$ cat src/rtl/ps2_dev_tx.sv
// PS/2 device-side transmitter: FIFO-buffered words sent as start/data/parity/stop frames.
// Define PS2_DEV_TX_INHIBIT_EN to add host-inhibit detection (abort and full-frame resend).
module ps2_dev_tx #(
  parameter int DW      = 8,
  parameter int PARITY  = 1,
  parameter int QUARTER = 2,
  parameter int IDLE_Q  = 4,
  parameter int DEPTH   = 4
) (
  input  logic                   clk,
  input  logic                   rst_n,
  input  logic [DW-1:0]          in_data,
  input  logic                   in_valid,
  output logic                   in_ready,
  output logic [$clog2(DEPTH):0] count,
  output logic                   busy,
  output logic                   kclk_o,
  output logic                   kdat_o,
  input  logic                   kclk_i,
  output logic                   abort
);

  localparam int NBITS = DW + 2 + ((PARITY != 0) ? 1 : 0);
  localparam int AW    = $clog2(DEPTH);
  localparam int CW    = AW + 1;
  localparam int GAPN  = (IDLE_Q * QUARTER > 0) ? IDLE_Q * QUARTER : 1;
  localparam int TW    = (QUARTER > 1) ? $clog2(QUARTER) : 1;
  localparam int GW    = (GAPN > 1) ? $clog2(GAPN) : 1;
  localparam int BW    = $clog2(NBITS);

  localparam logic [1:0] ST_IDLE  = 2'd0;
  localparam logic [1:0] ST_GAP   = 2'd1;
  localparam logic [1:0] ST_SHIFT = 2'd2;
`ifdef PS2_DEV_TX_INHIBIT_EN
  localparam logic [1:0] ST_INHIBIT = 2'd3;
`endif

  // FIFO storage
  logic [DW-1:0]    mem [DEPTH];
  logic [AW-1:0]    wr_ptr;
  logic [AW-1:0]    rd_ptr;
  logic [CW-1:0]    count_reg;
  logic [DW-1:0]    head_reg;
  logic             wr_en;
  logic             pop;

  // frame sequencer
  logic [1:0]       state_reg;
  logic [TW-1:0]    tick_reg;
  logic [1:0]       qtr_reg;
  logic [BW-1:0]    cell_reg;
  logic [GW-1:0]    gap_reg;
  logic [NBITS-1:0] shift_reg;
  logic [NBITS-1:0] frame_word;
  logic             kclk_reg;
  logic             kdat_reg;
  logic             par_bit;
  logic             tick_end;
  logic             last_cell;
  logic             cell_end;
  logic             hold_lines;

  assign in_ready = (count_reg < CW'(DEPTH));
  assign wr_en    = in_valid && in_ready;
  assign count    = count_reg;
  assign busy     = (state_reg != ST_IDLE);
  assign kclk_o   = kclk_reg;
  assign kdat_o   = kdat_reg;

  always_ff @(posedge clk) begin
    if (wr_en)
      mem[wr_ptr] <= in_data;
    head_reg <= mem[rd_ptr];
  end

  always_ff @(posedge clk or negedge rst_n) begin
    if (!rst_n) begin
      wr_ptr    <= '0;
      rd_ptr    <= '0;
      count_reg <= '0;
    end else begin
      if (wr_en)
        wr_ptr <= wr_ptr + 1'b1;
      if (pop)
        rd_ptr <= rd_ptr + 1'b1;
      if (wr_en && !pop)
        count_reg <= count_reg + 1'b1;
      else if (pop && !wr_en)
        count_reg <= count_reg - 1'b1;
    end
  end

  assign par_bit = (PARITY == 2) ? (^head_reg) : ~(^head_reg);

  generate
    if (PARITY != 0) begin : g_par
      assign frame_word = {1'b1, par_bit, head_reg, 1'b0};
    end else begin : g_nopar
      assign frame_word = {1'b1, head_reg, 1'b0};
    end
  endgenerate

  assign tick_end  = (tick_reg == TW'(QUARTER - 1));
  assign last_cell = (cell_reg == BW'(NBITS - 1));
  assign cell_end  = (state_reg == ST_SHIFT) && tick_end && (qtr_reg == 2'd3) && last_cell;

`ifdef PS2_DEV_TX_INHIBIT_EN
  logic [1:0] sync_reg;
  logic       kclk_s;
  logic       inhibit_hit;
  logic       abort_reg;

  always_ff @(posedge clk or negedge rst_n) begin
    if (!rst_n)
      sync_reg <= 2'b11;
    else
      sync_reg <= {sync_reg[0], kclk_i};
  end

  assign kclk_s      = sync_reg[1];
  assign hold_lines  = ~kclk_s;
  // Only a low line while we are releasing the clock can be the host.
  assign inhibit_hit = (state_reg == ST_SHIFT) && hold_lines && kclk_reg;
  assign pop         = cell_end && !inhibit_hit;
  assign abort       = abort_reg;
`else
  logic unused_kclk;
  assign unused_kclk = kclk_i;
  assign hold_lines  = 1'b0;
  assign pop         = cell_end;
  assign abort       = 1'b0;
`endif

  always_ff @(posedge clk or negedge rst_n) begin
    if (!rst_n) begin
      state_reg <= ST_IDLE;
      tick_reg  <= '0;
      qtr_reg   <= '0;
      cell_reg  <= '0;
      gap_reg   <= '0;
      shift_reg <= '0;
      kclk_reg  <= 1'b1;
      kdat_reg  <= 1'b1;
`ifdef PS2_DEV_TX_INHIBIT_EN
      abort_reg <= 1'b0;
`endif
    end else begin
`ifdef PS2_DEV_TX_INHIBIT_EN
      abort_reg <= 1'b0;
`endif
      case (state_reg)
        ST_IDLE: begin
          kclk_reg <= 1'b1;
          kdat_reg <= 1'b1;
          gap_reg  <= '0;
          if ((count_reg != '0) && !hold_lines)
            state_reg <= ST_GAP;
        end
        ST_GAP: begin
          if (hold_lines) begin
            gap_reg <= '0;
          end else if (gap_reg == GW'(GAPN - 1)) begin
            state_reg <= ST_SHIFT;
            shift_reg <= frame_word;
            tick_reg  <= '0;
            qtr_reg   <= '0;
            cell_reg  <= '0;
          end else begin
            gap_reg <= gap_reg + 1'b1;
          end
        end
        ST_SHIFT: begin
`ifdef PS2_DEV_TX_INHIBIT_EN
          if (inhibit_hit) begin
            abort_reg <= 1'b1;
            kclk_reg  <= 1'b1;
            kdat_reg  <= 1'b1;
            gap_reg   <= '0;
            state_reg <= ST_INHIBIT;
          end else
`endif
          if (tick_end) begin
            tick_reg <= '0;
            qtr_reg  <= qtr_reg + 2'd1;
            // Data moves at Q1 and the clock falls at Q2, so data is stable while clock is low.
            case (qtr_reg)
              2'd0: kdat_reg <= shift_reg[0];
              2'd1: kclk_reg <= 1'b0;
              2'd3: begin
                kclk_reg  <= 1'b1;
                shift_reg <= shift_reg >> 1;
                cell_reg  <= cell_reg + 1'b1;
                if (last_cell)
                  state_reg <= ST_IDLE;
              end
              default: ;
            endcase
          end else begin
            tick_reg <= tick_reg + 1'b1;
          end
        end
`ifdef PS2_DEV_TX_INHIBIT_EN
        ST_INHIBIT: begin
          // Head word is still queued; resend it in full once the host lets go.
          if (hold_lines) begin
            gap_reg <= '0;
          end else if (gap_reg == GW'(GAPN - 1)) begin
            gap_reg   <= '0;
            state_reg <= ST_GAP;
          end else begin
            gap_reg <= gap_reg + 1'b1;
          end
        end
`endif
        default: state_reg <= ST_IDLE;
      endcase
    end
  end

endmodule
$ cat config.mk
export PLATFORM = asap7
export DESIGN_NAME = ps2_dev_tx
export DESIGN_NICKNAME = d
export VERILOG_FILES = /design/src/rtl/ps2_dev_tx.sv
export SDC_FILE = /design/constraint.sdc
export NUM_CORES = 1
export LEC_CHECK = 0
export ABC_AREA = 1
export BUFFER_PORTS_ARGS = -buffer_cell BUFx2_ASAP7_75t_R
export CORE_AREA = 1 1 14.5 14.7
export CORNER = BC
export DETAILED_ROUTE_END_ITERATION = 7
export DIE_AREA = 0 0 15.5 15.7
export PLACE_DENSITY_LB_ADDON = 0.12
export SLEW_MARGIN = 20
export SYNTH_ARGS = -nofsm -noshare
export SYNTH_HDL_FRONTEND = slang
export SYNTH_SLANG_ARGS = --single-unit
$ cat constraint.sdc
# times in ps, capacitances in fF
create_clock -name clk -period 300 [get_ports clk]
set_input_delay 0 -clock clk [delete_from_list [all_inputs] [get_ports clk]]
set_output_delay 0 -clock clk [all_outputs]
set_load 0.5 [all_outputs]
After elaboration in Yosys (flattened, before gate mapping) --
Memories as Yosys holds them, arrays and structs flattened. A register that Yosys moved wholly into a read port is not among the register bits. Cells that the tools add are included.
Operators by class: add/sub/neg operators 8, multiply operators 0, divide/modulo/power cells 0, $lt $le $gt $ge 1, equality and inequality tests 14, shift operators 0, mux-type cells 32, bitwise gates (word level) 1, reductions and logical operators 24
Operators with widths (number):
- $mux 11 | 3
- $pmux 11 s2 | 1
- $mux 2 | 7
- $mux 4 | 3
- $ne 2x2->1 const B | 5
- $reduce_bool 2->1 | 5
- $mux 3 | 3
- $reduce_and 3->1 | 3
- $pmux 1 s2 | 4
- $pmux 4 s2 | 1
- $reduce_xor 8->1 | 1
- $mux 1 | 7
- $add 2x1->2 const B | 3
- $add 3x1->3 const B | 2
- $logic_and 1x1->1 | 6
- $pmux 2 s3 | 1
- $pmux 3 s2 | 1
- $reduce_and 5->1 | 1
- $add 4x1->4 const B | 1
- $eq 2x1->1 const B | 2
- $eq 2x2->1 const B | 2
- $eq 4x4->1 const B | 1
- $logic_not 2->1 | 2
- $ne 2x1->1 const B | 2
- 11 further kinds | 13
Word-level totals: flip-flop bits (word level) 32, bits in latches 0, RAM bits 32, ROM bits 0, input bits 12, output and inout bits 8, word-level logic and storage cells 92, memories kept 1
Memory list:
- mem | depth 4, bits a word 8, rd ports 1, clocked after Yosys merged registers in 1, wr ports 1, RTL line 39 | logic [DW-1:0] mem [DEPTH];

Depth between registers and ports, before layout --
Gate-level depths: netlist (run 1).
word-level depth 7, mapped depth 8, gate-level depth less buffers 8

Worst setup path after synthesis (run 1) --
No wires, ideal clock.
path kind reg2reg, from register state_reg[1], to register count_reg[2] (netlist: count[2]), library setup time 14.7 ps, arrival time 201.2 ps, required time 285.3 ps, path slack 84.2 ps, cell stages (with the launch flop) 8, path buffers 0, clock period less this slack 215.8 ps, cell sequence DFFASRHQNx1 NOR2x2 NAND3x2 OAI21x1 FAx1 INVx1 AOI21x1 XOR2x2
Between the ends: cells in the longest elaborated chain, start to end 7, elaborated cells between the ends (all ways) 9, classes of those cells eq/ne (1); mux (1); reduce/logical (7)
Ends and longest elaborated chain:
- start, declared | RTL line 48 | logic [1:0] state_reg;
- start signal, assigned | RTL line 136 | state_reg <= ST_IDLE;
- start signal, assigned | RTL line 157 | state_reg <= ST_GAP;
- start signal, assigned | RTL line 163 | state_reg <= ST_SHIFT;
- $eq 2x2->1 (*) | RTL line 105 | assign cell_end = (state_reg == ST_SHIFT) && tick_end && (qtr_reg == 2'd3) && last_cell;
- $logic_and 1x1->1 (*) (3 in a row) | RTL line 105
- $logic_not 1->1 | RTL line 86 | if (wr_en && !pop)
- $logic_and 1x1->1 | RTL line 86
- $mux 3 or $reduce_bool 2->1 (tied branches)
- end signal, assigned | RTL line 87 | count_reg <= count_reg + 1'b1;
- end signal, assigned | RTL line 89 | count_reg <= count_reg - 1'b1;
- end, declared | RTL line 42 | logic [CW-1:0] count_reg;
Mark *: on every way between the ends. The rest lies on a longest branch, timed or not. A chain may end at the register's enable or synchronous reset.

Worst setup path after layout (run 1) --
from register state_reg[1], to register cell_reg[2]
Between the ends: cells in the longest elaborated chain, start to end 3, elaborated cells between the ends (all ways) 8, classes of those cells eq/ne (5); mux (1); reduce/logical (2)
Ends and longest elaborated chain:
- $eq 2x1->1 or $eq 2x2->1 (tied branches) | RTL line 151 | case (state_reg)
- $ne 2x2->1 (no line) (tied with other cells)
- $reduce_and 4->1 (no line)
- end signal, assigned | RTL line 192 | cell_reg <= cell_reg + 1'b1;
- end, declared | RTL line 51 | logic [BW-1:0] cell_reg;
Several ways; a longest one is shown, not always the timed one.

==> results of run 1 <==
==> routing by layer <==
layer,up-vias,part of all wire,global-route usage
M2,1748,0.46,0.109
M3,84,0.47,0.0893
M1,1252,-,-
M7,-,0,0
M6,0,0,0
M5,0,0.026,0.0171
M4,21,0.043,0.0143
==> worst max-delay path: stages (launching register included) <==
cell	delay, ps
DFFASRHQNx1_ASAP7_75t_R	68
INVx4_ASAP7_75t_R	22
NAND2x2_ASAP7_75t_R	20
NOR2x2_ASAP7_75t_R	26
NOR2x2_ASAP7_75t_R	31
INVx2_ASAP7_75t_R	29
NAND2x1_ASAP7_75t_R	11
AOI21x1_ASAP7_75t_R	10
==> cell usage after synthesis (all sizes together) (9+ instances only) <==
library cell | count | area, um2
AND2 | 13 | 1.49
AND3 | 9 | 0.904
AO21 | 72 | 6.30
BUF | 16 | 1.41
DFFASRHQN | 32 | 12.1
DFFHQN | 40 | 11.7
INV | 28 | 1.30
NAND2 | 34 | 3.15
NOR2 | 40 | 3.91
OA21 | 12 | 1.22
OAI21 | 10 | 1.17
XOR2 | 11 | 1.78
==> timing repair <==
action,4_1_cts,5_1_grt
hold buffers,41,0
setup buffers,0,0
endpoints found under the hold margin,68,0
==> layout make-up <==
class | instances | area (um2)
Tap cell | 100 | 2.92
Inverter | 28 | 1.30
Sequential cell | 72 | 23.8
Multi-Input combinational cell | 224 | 23.2
Clock buffer | 13 | 2.35
Clock inverter | 3 | 0.262
Fill cell | 871 | 122
Tie cell | 33 | 1.44
Timing Repair Buffer | 60 | 4.40
==> metrics by stage <==
stage / worst slack [ps] / cells / util
4_1_cts: 63.1 / 533 / 0.329
3_5_place_dp: 67.1 / 476 / 0.298
5_1_grt: 52.1 / 533 / 0.329
6_report: 63.4 / 533 / 0.329
2_1_floorplan: 84.2 / 373 / -
3_3_place_gp: 67.2 / 476 / 0.298
==> power breakdown <==
group | total, mW | switching, mW | internal, mW
logic | 0.0213 | 0.0118 | 0.00945
registers | 0.312 | 0 | 0.312
clock network | 0.365 | 0.146 | 0.219
total | 0.699 | 0.158 | 0.540
==> kinds of logic after synthesis <==
logic type	after synthesis	share of synthesized area
xor+xnor	11	0.0357
buf+inv	44	0.0545
compound gates	109	0.213
other cells	2	0.00176
flops	72	0.478
simple gates	103	0.213
fa+ha+maj	1	0.00410
==> final timing paths <==
check,start,depth (start not counted),endpoint,slack (ps)
worst max register to register,state_reg[1],7,cell_reg[2],63
worst min register to register,kdat_o,1,kdat_o,38
worst min-delay path,in_data[5],5,mem[3][5],3
worst max-delay path,state_reg[1],7,cell_reg[2],63
max in group asynchronous,rst_n,7,wr_ptr[0],237
min in group asynchronous,rst_n,7,kdat_o,12
==> run_results.csv, run 1 <==
group,metric,value,unit
run_status,outcome,"completed",
synth,mean_instance_size_in_the_synthesized_netlist,0.146,um2
drt,wl_m2,399,um
flow_run,maxCapViolCount,0,
synth,synth-async-reset-ratio,0.444,
timing,tns,0,ps
placed_design,place.detailed.hpwl,584,um
critical_path,path_class,"reg -> reg",
timing,relative_slew_margins,0.639,
critical_path,worst-path-max-fanout,11,
critical_path,data_required_time_at_the_worst_endpoint,333,ps
floorplan,fp.dieH,15.7,um
drt,detailedRoute.firstPassIterationCount,2,
floorplan,die_w,15.5,um
clocking,tritoncts,"done",
floorplan,initial_core_util,0.274,
synth,synth.cell_area,49.8,um2
floorplan,core.rowCount,50,
clocking,clk_latency,48,ps
cells_and_area,final_standard_cell_area_without_fillers,59.6,um2
cells_and_area,nNetsFinal,441,
global_route,first_global_vias,2964,
power,static_leak,36.5,nW
timing,skew,3.33,ps
drt,first_iter_violations,57,
placed_design,place.port_buffers,17,
cells_and_area,mostFrequentLayoutCell,"AO21x1_ASAP7_75t_R",
clocking,numCtsBuffers,9,
global_route,global_route.overflow_total,0,
critical_path,crit_arrival,270,ps
global_route,grt_pass1_wl,1440,um
drt,route.detailed.vias_per_inst,5.83,
placed_design,placed_area,54.0,um2
timing,worst-slew-pin-transition,116,ps
critical_path,cp-end-kind,"register",
drt,route.m4.wl,38,um
drt,drt-wirelength-per-cell,1.64,um
hold_path,worst_hold_path_type,"in -> reg",
timing,grt_setup_unrepaired,"false",
clocking,clk_root_buffer_cell,"BUFx4_ASAP7_75t_R",
cells_and_area,post_route_cells_drive_above_1_share,0.293,
cells_and_area,flow.area_growth_from_synthesis,19.8,%
timing,drv_slew,0,
power,power_density,11700,mW/mm2
cells_and_area,commonest_cells_after_routing_fill_and_taps_aside,"AO21x1_ASAP7_75t_R, BUFx2_ASAP7_75t_R, DFFHQNx1_ASAP7_75t_R",
timing,min_period_over_period,0.789,
timing,hold_viol,0,
synth,synth-main-ff-cell,"DFFHQNx1_ASAP7_75t_R",
timing,achievable_frequency,4230,MHz
synth,synth_seq_cells,72,
timing,final_layout_worst_hold_slack,2.94,ps
drt,drc,0,
power,max-vdd-ir-drop,2.79,mV
critical_path,cp-start-kind,"register",
floorplan,dieArea,243,um2
global_route,groute.usage.overall,0.0469,
synth,synth_cell_type_count,32,
global_route,grt_max_degree,31,
floorplan,boundaryPins,20,
drt,detail_route.wirelength,876,um
synth,post_synth_inst_count,342,
drt,dr_total_vias,3105,
timing,timing.final.setup_violations,0,
power,design_power_total,0.699,mW
floorplan,coreArea,182,um2
clocking,clkSlewWorstSetupHoldPaths,20,ps
cells_and_area,largest_register_ff_count,32,
synth,yosysWarningCount,1,
clocking,cts_buffer_depth,2,
clocking,cts.sink_count,72,
drt,routed_length_on_m3,415,um
clocking,count_of_instances_resized_after_the_clock_tree_is_built,0,
cells_and_area,diodes_inserted,0,
timing,min_period,237,ps
synth,sequential_element_share_of_the_synthesized_area,0.478,
drt,remaining_antenna_violation_count_after_routing,0,
clocking,cts.htree.levels,3,
placed_design,routabilityCongestion,0.518,
(Power assumes the default switching activity.)
==> inputs of run 2 (changes only) <==
Settings changed: ABC_AREA 1 to 0, CORE_AREA 1 1 14.5 14.7 to 1 1 14.3 14.5, DIE_AREA 0 0 15.5 15.7 to 0 0 15.3 15.5.
Clock period 300 ps to 220 ps, I/O delays scaled along.
==> run_results.csv, run 2 <==
group,metric,value,unit
run_status,outcome,"completed",
cells_and_area,final.fill_count,840,
cells_and_area,nNetsFinal,444,
hold_path,worst_hold_path.endpoint,"count[2]",
timing,grt_setup_unrepaired,"false",
critical_path,data_required_time_at_the_worst_endpoint,254,ps
drt,remaining_antenna_violation_count_after_routing,0,
placed_design,place.port_buffers,17,
critical_path,r2r_slack,17,ps
hold_path,holdPathStages,4,
global_route,grt_pass1_wl,1430,um
drt,route.detailed.vias_per_inst,5.83,
clocking,cts.htree.levels,3,
clocking,cts_buffer_depth,2,
clocking,cts_setup_buffers,0,
timing,relative_slew_margins,0.650,
global_route,groute.usage.overall,0.0479,
power,internal-power,0.663,mW
floorplan,boundaryPins,20,
timing,skew,3.11,ps
cells_and_area,commonest_cells_after_routing_fill_and_taps_aside,"BUFx2_ASAP7_75t_R, AO21x1_ASAP7_75t_R, NOR2x1_ASAP7_75t_R",
clocking,tritoncts,"done",
power,p_seq_frac,0.488,
timing,tns,0,ps
clocking,numCtsBuffers,9,
timing,hold_viol,0,
global_route,grt_max_degree,34,
clocking,clkSlewWorstSetupHoldPaths,18,ps
drt,drt-wirelength-per-cell,1.60,um
placed_design,preCtsSetupSlack,22.0,ps
critical_path,critPathSlowestCell,"DFFASRHQNx1_ASAP7_75t_R",
cells_and_area,multiInputGateArea,20.9,um2
drt,routed_length_on_m3,408,um
timing,final_critical_path_setup_slack,16.8,ps
drt,wl_m2,384,um
floorplan,initial_core_util,0.275,
drt,detail_route.wirelength,852,um
timing,timing.final.setup_violations,0,
power,power_switching_share,0.237,
floorplan,die_w,15.3,um
placed_design,place.detailed.hpwl,563,um
synth,synth-async-reset-ratio,0.444,
timing,drv_slew,0,
critical_path,cp-start-kind,"register",
power,pwr-share-comb,0.033,
drt,drc,0,
cells_and_area,largest_register_ff_count,32,
cells_and_area,seq_area,23.8,um2
synth,post_synth_inst_count,339,
clocking,clk_root_buffer_cell,"BUFx4_ASAP7_75t_R",
floorplan,coreArea,175,um2
timing,min_period,203,ps
critical_path,worstRegToRegCells,6,
cells_and_area,diodes_inserted,0,
timing,min_period_over_period,0.924,
drt,first_iter_violations,64,
timing,final_layout_worst_hold_slack,2.08,ps
synth,synth.cell_area,48.2,um2
power,static_leak,35.8,nW
critical_path,cp-end-kind,"register",
critical_path,crit_arrival,238,ps
cells_and_area,flow.area_growth_from_synthesis,20.9,%
critical_path,timing.critical_path.slowest_cell_delay,46,ps
drt,route.m4.wl,34,um
floorplan,dieArea,237,um2
flow_run,maxCapViolCount,0,
critical_path,path_class,"reg -> reg",
critical_path,worstReg2RegStart,"state_reg[0]",
global_route,first_global_vias,3038,
power,power_density,14900,mW/mm2
floorplan,core.rowCount,49,
synth,synth_seq_cells,72,
critical_path,worst-path-max-fanout,20,
global_route,global_route.overflow_total,0,
critical_path,rr_endpoint,"cell_reg[3]",
power,design_power_total,0.869,mW
timing,achievable_frequency,4920,MHz
hold_path,worst_hold_path_type,"in -> reg",
cells_and_area,post_route_cells_drive_above_1_share,0.292,
timing,worst-slew-pin-transition,112,ps
cells_and_area,mostFrequentLayoutCell,"BUFx2_ASAP7_75t_R",
critical_path,worstPathCellList,"INVx2, OR5x1, BUFx6f, OR4x1, XOR2x2, AND2x2",
clocking,clk_latency,48,ps
drt,detailedRoute.firstPassIterationCount,3,
synth,ranking_of_synthesized_cells_by_area,"DFFASRHQNx1_ASAP7_75t_R, DFFHQNx1_ASAP7_75t_R, AO21x1_ASAP7_75t_R",
drt,dr_total_vias,3108,
synth,synth_cell_type_count,33,
power,clkPwrFrac,0.479,
synth,mean_instance_size_in_the_synthesized_netlist,0.142,um2
synth,sequential_element_share_of_the_synthesized_area,0.494,
synth,synth-main-ff-cell,"DFFHQNx1_ASAP7_75t_R",
power,max-vdd-ir-drop,4.25,mV
synth,synth_most_common_cell,"AO21x1_ASAP7_75t_R",
power,switchingPower,0.206,mW
clocking,cts.sink_count,72,
hold_path,hold_path.startpoint,"in_valid",
floorplan,fp.dieH,15.5,um
synth,yosys.area.top_type,"DFFASRHQNx1_ASAP7_75t_R",
synth,synth.cells.most_frequent,"AO21x1_ASAP7_75t_R, NOR2x1_ASAP7_75t_R, DFFHQNx1_ASAP7_75t_R",
placed_design,routabilityCongestion,0.527,
synth,synthDominantCellAreaShare,0.252,
synth,yosysWarningCount,1,
## run 2: through the flow
stage | utilization | cells | instance area [um2]
3_5_place_dp | 0.306 | 481 | 53.5
4_1_cts | 0.333 | 533 | 58.2
2_1_floorplan | - | 370 | 49.5
3_3_place_gp | 0.306 | 481 | 53.5
6_report | 0.333 | 533 | 58.2
5_1_grt | 0.333 | 533 | 58.2
## run 2: cell families after synthesis
logic type               synth area share
AO/OA/AOI/OAI                       0.210
adder cells (fa/ha/maj)           0.00424
other                             0.00182
flip-flops                          0.494
XOR/XNOR                           0.0436
AND/OR/NAND/NOR                     0.176
buffers and inverters              0.0702
## run 2: how the worst max path moves through the flow
| stage | startpoint | slack [ps] | endpoint | cells after the start |
|---|---|---|---|---|
| finish | state_reg[0] | 17 | cell_reg[3] | 6 |
| global route | state_reg[0] | 14 | cell_reg[3] | 6 |
| CTS | state_reg[0] | 19 | cell_reg[3] | 6 |
| detailed placement | state_reg[0] | 22 | cell_reg[3] | 6 |
| global placement | state_reg[0] | 22 | cell_reg[3] | 6 |
| floorplan | state_reg[1] | 4 | count[2] | 8 |
## run 2: worst max-delay path, delay by kind of cell, from the launching register on
family                 cells  cell delay [ps]
XOR/XNOR                   1               26
buffers and inverters      2               28
flip-flops                 1               46
AND/OR/NAND/NOR            3               84
## run 2: area by class of cell
type | instances | area share
sequential | 72 | 0.409
multi-input combinational | 206 | 0.359
timing repair buffer | 71 | 0.0941
tap | 98 | 0.0491
clock buffer | 12 | 0.0313
inverter | 38 | 0.0288
tie | 33 | 0.0248
clock inverter | 3 | 0.00426
## run 2: metal layers
layer / share of wire / track usage
M4: 0.040 / 0.0172
M7: 0 / 0
M2: 0.45 / 0.109
M5: 0.029 / 0.0178
M6: 0 / 0
M3: 0.48 / 0.0911
## run 2: repair_timing
| item | 4_1_cts | 5_1_grt |
|---|---|---|
| resized for setup | 0 | 0 |
| hold buffers | 37 | 0 |
| endpoints found under the hold margin | 68 | 0 |
## run 2: power groups by stage
stage | Combinational [mW] | Clock, mW | Sequential, mW
finish | 0.0286 | 0.416 | 0.424
CTS | 0.0287 | 0.426 | 0.424
global route | 0.0307 | 0.439 | 0.424
floorplan | 0.00618 | 0 | 0.440
detailed placement | 0.0175 | 0 | 0.440
global placement | 0.0175 | 0 | 0.440
